$ cat src/rtl/rf_32.sv
// rtl/rf_32.sv - 32x32 register file, two read ports and one write port, launched by a start rise.
// Outputs are registered; a read of the address being written returns the new data.
module rf_32 (
    input  logic        clk,
    input  logic        reset,
    input  logic        start,
    input  logic [4:0]  read_addr_s,
    input  logic [4:0]  read_addr_t,
    input  logic [4:0]  write_addr,
    input  logic [31:0] write_data,
    input  logic        write_enabled,
    output logic        finish,
    output logic [31:0] outA,
    output logic [31:0] outB
);

    logic [31:0] register_file [0:31];
    logic        start_q;
    logic        finish_q;
    logic [31:0] outa_q;
    logic [31:0] outb_q;
    logic        launch_d;
    logic [31:0] outa_d;
    logic [31:0] outb_d;

    always_comb begin
        launch_d = start && !start_q;
        outa_d   = register_file[read_addr_s];
        outb_d   = register_file[read_addr_t];
        // Write-first bypass so a same-launch read sees the value being stored.
        if (write_enabled && (read_addr_s == write_addr)) begin
            outa_d = write_data;
        end
        if (write_enabled && (read_addr_t == write_addr)) begin
            outb_d = write_data;
        end
    end

    always_ff @(posedge clk) begin
        if (reset) begin
            for (int i = 0; i < 32; i++) begin
                register_file[i] <= '0;
            end
            outa_q   <= '0;
            outb_q   <= '0;
            finish_q <= 1'b0;
            // Seeded high so a start held through reset must fall and rise again.
            start_q  <= 1'b1;
        end else begin
            start_q <= start;
            if (launch_d) begin
                if (write_enabled) begin
                    register_file[write_addr] <= write_data;
                end
                outa_q   <= outa_d;
                outb_q   <= outb_d;
                finish_q <= 1'b1;
            end else if (!start) begin
                finish_q <= 1'b0;
            end
        end
    end

    assign finish = finish_q;
    assign outA   = outa_q;
    assign outB   = outb_q;

endmodule

$ cat config.mk
export PLATFORM = asap7
export DESIGN_NAME = rf_32
export DESIGN_NICKNAME = d
export VERILOG_FILES = /design/src/rtl/rf_32.sv
export SDC_FILE = /design/constraint.sdc
export NUM_CORES = 2
export LEC_CHECK = 0
export ABC_AREA = 1
export BUFFER_PORTS_ARGS = -buffer_cell BUFx2_ASAP7_75t_R
export CORE_MARGIN = 2.5
export CORE_UTILIZATION = 60
export CORNER = WC
export DETAILED_ROUTE_END_ITERATION = 10
export PLACE_DENSITY_LB_ADDON = 0.12
export SLEW_MARGIN = 25
export SYNTH_ARGS = -nofsm -noshare
export SYNTH_HDL_FRONTEND = slang
export SYNTH_SLANG_ARGS = --single-unit
export TNS_END_PERCENT = 100
$ cat constraint.sdc
# times in ps, capacitances in fF
create_clock -name clk -period 520 [get_ports clk]
set_input_delay 104 -clock clk [delete_from_list [all_inputs] [get_ports clk]]
set_output_delay 104 -clock clk [all_outputs]
set_load 0.5 [all_outputs]
$ cat asap7_excerpts/config.mk
# Some lines of asap7/config.mk
# The design's config.mk overrides what is set with ?=.
export DONT_USE_CELLS          = *x1p*_ASAP7* *xp*_ASAP7*
export DONT_USE_CELLS          += SDF* ICG*
export PLACE_DENSITY ?= 0.60
export MIN_ROUTING_LAYER       ?= M2
export MIN_CLK_ROUTING_LAYER   ?= M4
export MAX_ROUTING_LAYER       ?= M7
$ cat asap7_excerpts/tech.lef
# Some lines of asap7/lef/asap7_tech_1x_201209.lef
LAYER M2
  TYPE ROUTING ;
  DIRECTION HORIZONTAL ;
  WIDTH 0.018 ;
  PITCH 0.045 0.036 ;
END M2
LAYER M3
  TYPE ROUTING ;
  DIRECTION VERTICAL ;
  PITCH 0.036 ;
  WIDTH 0.018 ;
END M3
LAYER M4
  TYPE ROUTING ;
  DIRECTION HORIZONTAL ;
  PITCH 0.048 ;
  WIDTH 0.024 ;
END M4
LAYER M5
  TYPE ROUTING ;
  DIRECTION VERTICAL ;
  PITCH 0.048 ;
  WIDTH 0.024 ;
END M5
LAYER M6
  TYPE ROUTING ;
  DIRECTION HORIZONTAL ;
  PITCH 0.064 ;
  WIDTH 0.032 ;
END M6
LAYER M7
  TYPE ROUTING ;
  DIRECTION VERTICAL ;
  PITCH 0.064 ;
  WIDTH 0.032 ;
  TYPE ROUTING ;
  DIRECTION VERTICAL ;
END M7
# Some lines of asap7/lef/asap7sc7p5t_28_R_1x_220121a.lef
SITE asap7sc7p5t
  CLASS CORE ;
  SIZE 0.054 BY 0.270 ;
END asap7sc7p5t
$ cat asap7_excerpts/setRC.tcl
# Some lines of asap7/setRC.tcl
# Resistance in kohm and capacitance in fF, per um of wire. Final timing uses extracted values instead.
set_layer_rc -layer M2 -resistance 4.62311E-02 -capacitance 1.84542E-01
set_layer_rc -layer M3 -resistance 3.63251E-02 -capacitance 1.53955E-01
set_layer_rc -layer M4 -resistance 2.03083E-02 -capacitance 1.89434E-01
set_layer_rc -layer M5 -resistance 1.93005E-02 -capacitance 1.71593E-01
set_layer_rc -layer M6 -resistance 1.18619E-02 -capacitance 1.76146E-01
set_layer_rc -layer M7 -resistance 1.25311E-02 -capacitance 1.47030E-01
set_wire_rc -signal -resistance 3.23151E-02 -capacitance 1.73323E-01
set_wire_rc -clock -resistance 5.13971E-02 -capacitance 1.44549E-01
$ cat asap7_excerpts/cells.lib
/* Parts of the Liberty data used for synthesis and timing (excerpt, values as in the source). It
   holds, for a selection of cell families, the type with the most instances after synthesis. It
   also covers part of the worst setup path after synthesis. Delay tables are given for some arcs of
   that path, cut to the rows and columns near its slews and loads. Of an arc's conditions, only
   those that set its delay on the path are kept. Units and nominal conditions, the same in each
   file, are given once. Other cells, attributes and tables are omitted. */
/* asap7/lib/NLDM/asap7sc7p5t_AO_RVT_SS_nldm_211120.lib.gz */
library (asap7sc7p5t_AO_RVT_SS_nldm_211120) {
  delay_model : table_lookup;
  capacitive_load_unit (1,ff);
  leakage_power_unit : "1pW";
  time_unit : "1ps";
  voltage_unit : "1V";
  nom_temperature : 100;
  nom_voltage : 0.63;
  operating_conditions (PVT_0P63V_100C) {
    process : 1;
    temperature : 100;
    voltage : 0.63;
  }
  lu_table_template (delay_template_7x7_x1) {
    variable_1 : input_net_transition;
    variable_2 : total_output_net_capacitance;
  }
  cell (AOI21x1_ASAP7_75t_R) {
    area : 0.11664;
    leakage_power () {
      value : 1808.77;
    }
    pin (Y) {
      direction : output;
      function : "(!A1 * !B) + (!A2 * !B)";
      timing () {
        related_pin : "A1";
        timing_sense : negative_unate;
        timing_type : combinational;
        cell_rise (delay_template_7x7_x1) {
          index_1 ("10, 20");
          index_2 ("0.36, 0.72");
          values ( \
            "13.2334, 15.7095", \
            "15.4834, 18.0804" \
          );
        }
      }
    }
    pin (A1) {
      direction : input;
      capacitance : 1.02945;
    }
    pin (A2) {
      direction : input;
      capacitance : 0.885352;
    }
    pin (B) {
      direction : input;
      capacitance : 1.06635;
    }
  }
}
/* asap7/lib/NLDM/asap7sc7p5t_INVBUF_RVT_SS_nldm_220122.lib.gz */
library (asap7sc7p5t_INVBUF_RVT_SS_nldm_211120) {
  lu_table_template (delay_template_7x7_x1) {
    variable_1 : input_net_transition;
    variable_2 : total_output_net_capacitance;
  }
  cell (BUFx2_ASAP7_75t_R) {
    area : 0.0729;
    leakage_power () {
      value : 1885.9;
    }
    pin (Y) {
      direction : output;
      function : "A";
    }
    pin (A) {
      direction : input;
      capacitance : 0.5065;
    }
  }
  cell (BUFx3_ASAP7_75t_R) {
    area : 0.08748;
    pin (Y) {
      direction : output;
      function : "A";
      timing () {
        related_pin : "A";
        timing_sense : positive_unate;
        timing_type : combinational;
        cell_fall (delay_template_7x7_x1) {
          index_1 ("5, 10");
          index_2 ("2.88, 5.76");
          values ( \
            "28.1881, 33.8516", \
            "29.8185, 35.4588" \
          );
        }
      }
    }
    pin (A) {
      direction : input;
      capacitance : 0.587707;
    }
  }
  cell (INVx2_ASAP7_75t_R) {
    area : 0.05832;
    pin (Y) {
      direction : output;
      function : "!A";
      timing () {
        related_pin : "A";
        timing_sense : negative_unate;
        timing_type : combinational;
        cell_fall (delay_template_7x7_x1) {
          index_1 ("20, 40");
          index_2 ("1.44, 2.88");
          values ( \
            "12.669, 16.7959", \
            "17.0873, 22.8326" \
          );
        }
      }
    }
    pin (A) {
      direction : input;
      capacitance : 1.10936;
    }
  }
}
/* asap7/lib/NLDM/asap7sc7p5t_OA_RVT_SS_nldm_211120.lib.gz */
library (asap7sc7p5t_OA_RVT_SS_nldm_211120) {
  cell (OAI22x1_ASAP7_75t_R) {
    area : 0.1458;
    leakage_power () {
      value : 2409.13;
    }
    pin (Y) {
      direction : output;
      function : "(!A1 * !A2) + (!B1 * !B2)";
    }
    pin (A1) {
      direction : input;
      capacitance : 0.986373;
    }
    pin (A2) {
      direction : input;
      capacitance : 1.12479;
    }
    pin (B1) {
      direction : input;
      capacitance : 0.900174;
    }
    pin (B2) {
      direction : input;
      capacitance : 1.03847;
    }
  }
}
/* asap7/lib/NLDM/asap7sc7p5t_SEQ_RVT_SS_nldm_220123.lib */
library (asap7sc7p5t_SEQ_RVT_SS_nldm_220123) {
  cell (DFFHQNx1_ASAP7_75t_R) {
    area : 0.2916;
    leakage_power () {
      value : 3148.24;
    }
    pin (QN) {
      direction : output;
      function : "IQN";
    }
    pin (CLK) {
      direction : input;
      capacitance : 0.446638;
    }
    pin (D) {
      direction : input;
      capacitance : 0.524726;
    }
    ff (IQN,IQNN) {
      clocked_on : "CLK";
      next_state : "!D";
    }
  }
}
/* asap7/lib/NLDM/asap7sc7p5t_SIMPLE_RVT_SS_nldm_211120.lib.gz */
library (asap7sc7p5t_SIMPLE_RVT_SS_nldm_211120) {
  lu_table_template (delay_template_7x7_x1) {
    variable_1 : input_net_transition;
    variable_2 : total_output_net_capacitance;
  }
  cell (NOR2x1_ASAP7_75t_R) {
    area : 0.08748;
    leakage_power () {
      value : 1352.53;
    }
    pin (Y) {
      direction : output;
      function : "(!A * !B)";
      timing () {
        related_pin : "A";
        timing_sense : negative_unate;
        timing_type : combinational;
        cell_rise (delay_template_7x7_x1) {
          index_1 ("10, 20");
          index_2 ("0.72, 1.44, 2.88");
          values ( \
            "15.5768, 20.2614, 29.4979", \
            "18.4022, 23.1218, 32.4145" \
          );
        }
      }
    }
    pin (A) {
      direction : input;
      capacitance : 0.940205;
    }
    pin (B) {
      direction : input;
      capacitance : 0.955654;
    }
  }
  cell (XOR2x2_ASAP7_75t_R) {
    area : 0.16038;
    pin (Y) {
      direction : output;
      function : "(A * !B) + (!A * B)";
      timing () {
        related_pin : "A";
        timing_sense : positive_unate;
        timing_type : combinational;
        when : "!B";
        cell_fall (delay_template_7x7_x1) {
          index_1 ("10, 20");
          index_2 ("1.44, 2.88");
          values ( \
            "41.1186, 46.6898", \
            "43.9556, 49.5256" \
          );
        }
      }
    }
    pin (A) {
      direction : input;
      capacitance : 0.847255;
    }
    pin (B) {
      direction : input;
      capacitance : 0.901156;
    }
  }
}
== After elaboration in Yosys (flattened, before gate mapping) ==
Memories as Yosys holds them, arrays and structs flattened. A register that Yosys moved wholly into a read port is not among the register bits.
Cells that the tools add are included.
Cells by class
  equality and inequality tests: 1
  muxes and demuxes: 11
  reductions and logical operators: 3
Operators by type and width (count)
  $mux W32: 1
  $reduce_or A32 Y1: 1
  $mux W1: 9
  $mux W5: 1
  $ne A2 B1 Y1 const B: 1
  $logic_and A1 B1 Y1: 1
  $logic_not A1 Y1: 1
Word-level totals
  word-level logic and storage cells: 18
  RAM bits: 1024
  bits of input ports: 51
  memories: 1
  flip-flop bits (word level): 2
  output and inout port bits: 65
Memory list
  register_file: depth 32, bits a word 32, rd ports 2, clocked after memory_dff 2, wr ports 32, line 17  | logic [31:0] register_file [0:31];

== Longest topological paths before layout ==
  word-level depth: 7
  depth in mapped cells: 11
  gate-level depth less buffers: 8

== Worst setup path before layout ==
OpenSTA, ideal clock, no wires.
  path type: input to register
  start: in read_addr_t[3]
  end: reg outb_q[16], in the netlist outB[16], read port of register_file
  buffers on the path: 4
  cell stages on the path: 10
  slack: 81.6 ps
  library setup time: 30.0 ps
  required time: 490.0 ps
  arrival: 408.4 ps
  path through: BUFx3 > XOR2x2 > NOR2x1 > AND4x1 > BUFx6f > INVx2 > BUFx6f > BUFx6f > OA21x2 > AOI21x1
RTL lines
  from (decl): line 8  | input logic [4:0] read_addr_t,
  to (decl): line 21  | logic [31:0] outb_q;

== Cells and area after synthesis, for the excerpt's cell types ==
Cells by type
  DFFHQNx1: count 1090, area 317.844 um^2
  NOR2x1: count 1045, area 91.417 um^2
  OAI22x1: count 1024, area 149.299 um^2
  AOI21x1: count 721, area 84.097 um^2
  BUFx2: count 497, area 36.231 um^2
  BUFx3: count 222, area 19.421 um^2
  XOR2x2: count 6, area 0.962 um^2
  INVx2: count 6, area 0.350 um^2
  types not in the excerpt (22): count 2555, area 266.989 um^2
  total: count 7166, area 966.610 um^2

== Worst setup path after synthesis, arc by arc ==
OpenSTA, ideal clock, no wires.
Start of the path
  path type: input to register
  input arrival: 104.0 ps
Arc by arc
  BUFx3: timing arc A to Y, edges fall to fall, slew at the input 0.0 ps, load 3.03 fF, cell delay 26.9 ps
  XOR2x2: timing arc A to Y, edges fall to fall, slew at the input 17.8 ps, load 0.94 fF, cell delay 41.4 ps
  NOR2x1: timing arc A to Y, edges fall to rise, slew at the input 16.3 ps, load 0.51 fF, cell delay 16.0 ps
  AND4x1: timing arc C to Y, edges rise to rise, slew at the input 16.3 ps, load 1.12 fF, cell delay 48.8 ps
  BUFx6f: timing arc A to Y, edges rise to rise, slew at the input 28.6 ps, load 9.64 fF, cell delay 37.2 ps
  INVx2: timing arc A to Y, edges rise to fall, slew at the input 29.1 ps, load 1.62 fF, cell delay 15.3 ps
  BUFx6f: timing arc A to Y, edges fall to fall, slew at the input 15.2 ps, load 6.49 fF, cell delay 31.2 ps
  BUFx6f: timing arc A to Y, edges fall to fall, slew at the input 18.2 ps, load 7.75 fF, cell delay 33.5 ps
  OA21x2: timing arc A1 to Y, edges fall to fall, slew at the input 20.3 ps, load 1.03 fF, cell delay 38.4 ps
  AOI21x1: timing arc A1 to Y, edges fall to rise, slew at the input 16.1 ps, load 0.52 fF, cell delay 15.8 ps
End of the path
  arrival: 408.4 ps
  required time: 490.0 ps
  slack: 81.6 ps

==> metrics.cfg <==
[status]
outcome=completed

[route]
wire_per_inst_microns=4.06
vias_per_cell=9.76
num_vias=74184
first_iter_violations=1354
wl_m2_microns=9940
wl_m3_microns=14800
drt_first_pass_iters=5
highest_layer=M7
wirelength_microns=30900
drc=0
m4_length_microns=5220
antenna_left=0

[worst_hold_path]
holdPathStages=3
hold_end=outA[10]
min_from=write_data[10]
min_path_type=in2reg

[yosys]
synth_xor_area_share_pct=0.166
async_flop_share_pct=0
ys.flop_type=DFFHQNx1
synthesis.instances=7166
yosysMostFrequentCell=DFFHQNx1
synth_cell_types=30
synth-adder-area-share_pct=0
avgSynthCellArea_sq_um=0.135
yosys_warnings=1
netlist_top_cells_count=DFFHQNx1 (1,090), NOR2x1 (1,045), OAI22x1 (1,024), OAI21x1 (983), AOI21x1 (721)
ys_top_cells_by_area=DFFHQNx1 (33%), OAI22x1 (15%), OAI21x1 (12%), NOR2x1 (9.5%), AOI21x1 (8.7%)
synth-simple-area-share_pct=14.3
synth_top_area_cell=DFFHQNx1
synth_compound_area_share_pct=44.4
netlist.area_leader.share_pct=32.9
ys_seq_area_share_pct=32.9
synth_area_sq_um=967
ys_ff_latch=1090
synth_comb_area_leader=compound AO/OA/AOI/OAI gates
synth_nets=7217

[worst_setup_path]
rr_worst_depth=8
worstSetupStartpoint=start_q
rr_startpoint=start_q
start_kind=register
critPathCaptureType=register
crit_fanout=9
required_ps=650
reg2reg_setup_slack_ps=45
crit_type=reg2reg
worst_ep_arrival_time_ps=605
reg2reg_to=register_file[16][9]

[timing]
max_freq_ghz=2.10
worst_pin_slew_ps=229
drv_slew=0
finalSetupViolations=0
fin_skew_ps=15.5
period_needed_ps=475
hold_violations=0
fin_crit_sh_pct=91.4
final.setup.worst_slack_ps=44.7
rsz0062_at_grt=false
max_slew_margin_pct=28.4
finalSetupTns_ps=0

[cts]
clkSlewWorstSetupHoldPaths_ps=23
cts_tree=built
cts_resized=0
cts.repair_timing.setup_buffer_count=0
clockBufferDepth=3
insertion_delay_ps=154
cts_buffers=66
ctsHtreeMaxLevel=3
cts-root-buf=BUFx8
holdBufCountCts=30
clock_sinks=1090

[global_route]
grt_max_degree=66
grt_use_total_pct=17.5
overflow=0
grt_pass1_wl_microns=43200
grt_pass1_vias=62719

[floorplanning]
start_util_pct=60.8
fp.coreArea_sq_um=1590
die_h_microns=45.1
die-area_sq_um=2040
fp-row-count=147
fp.dieW_microns=45.1
ios=116

[placement]
dp_slack_ps=1.08
dp_hpwl_microns=20700
portBuffers=115
gp_congestion=0.635

[layout]
syn2layout_area_growth_pct=5.65
nNetsFinal=7237
antenna_cells=0
drive_gt1_share_pct=15.2

[flow_run]
drv_cap=0

[power]
irDropWorstVdd_uv=2710
p_leak_nw=12100
power.density_nw_per_um2=4200

## registers in the layout (all words and copies together) (netlist names)
name	cells
outA	32
register_file	1024
finish	1
start_q	1
outB	32
## layout by cell type, fill, tap and decap left out, types with 2 or more instances in the layout
cell         n
BUFx6f     239
OAI21x1    983
INVx3        7
BUFx5       73
DFFHQNx1  1090
OA21x2      88
INVx2       32
OR3x1        3
BUFx4f      17
INVx1      346
BUFx8       15
BUFx10      10
NAND2x1    365
AOI211x1   279
XOR2x2       6
BUFx16f     67
AND4x1       2
BUFx24       2
AOI21x1    721
INVx6        5
INVx4        7
NOR2x1    1045
AO21x1     262
NAND2x2     64
BUFx2      296
XNOR2x2      4
AND2x2      45
OAI22x1   1024
BUFx3      119
AND3x1      12
## per-stage QoR
stage / cells / hold slack, ps / utilization, % / cell area (sq um) / power, W
CTS: 7600 / 0.0737 / 64.2 / 1020 / 0.00426
global route: 7603 / 1.02 / 64.2 / 1020 / 0.00435
detailed placement: 7453 / 77.4 / 62.2 / 990 / 0.00276
floorplan: 7166 / 75.7 / - / 967 / 0.00259
global placement: 7453 / 77.6 / 62.2 / 990 / 0.00275
finish: 7603 / 11.9 / 64.2 / 1020 / 0.00429
## worst max path at each step
| stage | end | slack [ps] |
|---|---|---|
| floorplan | outB[16] | 82 |
| global route | register_file[31][13] | 46 |
| finish | register_file[16][9] | 45 |
| CTS | register_file[16][9] | 56 |
| global placement | outB[18] | 5 |
| detailed placement | outB[18] | 1 |
## critical path, cell delays in order, from the launching register on
cell,delay (ps)
DFFHQNx1,85
AND2x4,36
AND3x4,49
AND3x1,46
BUFx6f,43
NAND2x2,34
NAND2x2,46
BUFx3,65
OAI22x1,28
## report_power, final
group | total (W) | internal, W | switching (W) | leakage (nW)
Clock | 0.00158 | 0.000860 | 0.000718 | 592
Sequential | 0.00198 | 0.00197 | 0.00000809 | 2740
Combinational | 0.000730 | 0.000220 | 0.000501 | 8810
Total | 0.00429 | 0.00305 | 0.00123 | 12100
## cell families (layout without fill, tap and decap cells)
logic type      count (synthesis)  after routing
flops                        1090           1090
buf+inv                      1168           1237
xor+xnor                       10             10
simple gates                 1540           1540
compound gates               3358           3358
## routing by layer
layer | up-vias | GRT usage [%]
M7 | - | 0.00810
M6 | 5 | 0.132
M5 | 31 | 3.20
M4 | 573 | 6.72
M3 | 6810 | 35.3
M2 | 41664 | 39.5
M1 | 25101 | -
## area by class of cell
type                    count  area, sq um
multi-input cells        4908          569
fillers                  8224          569
flip-flops and latches   1090          318
repair buffers            729         76.9
clock buffers             110         27.6
inverters                 391         18.3
well taps                 368         10.7
clock inverters             7        0.758
No activity file was read; power rests on OpenSTA's default activity.
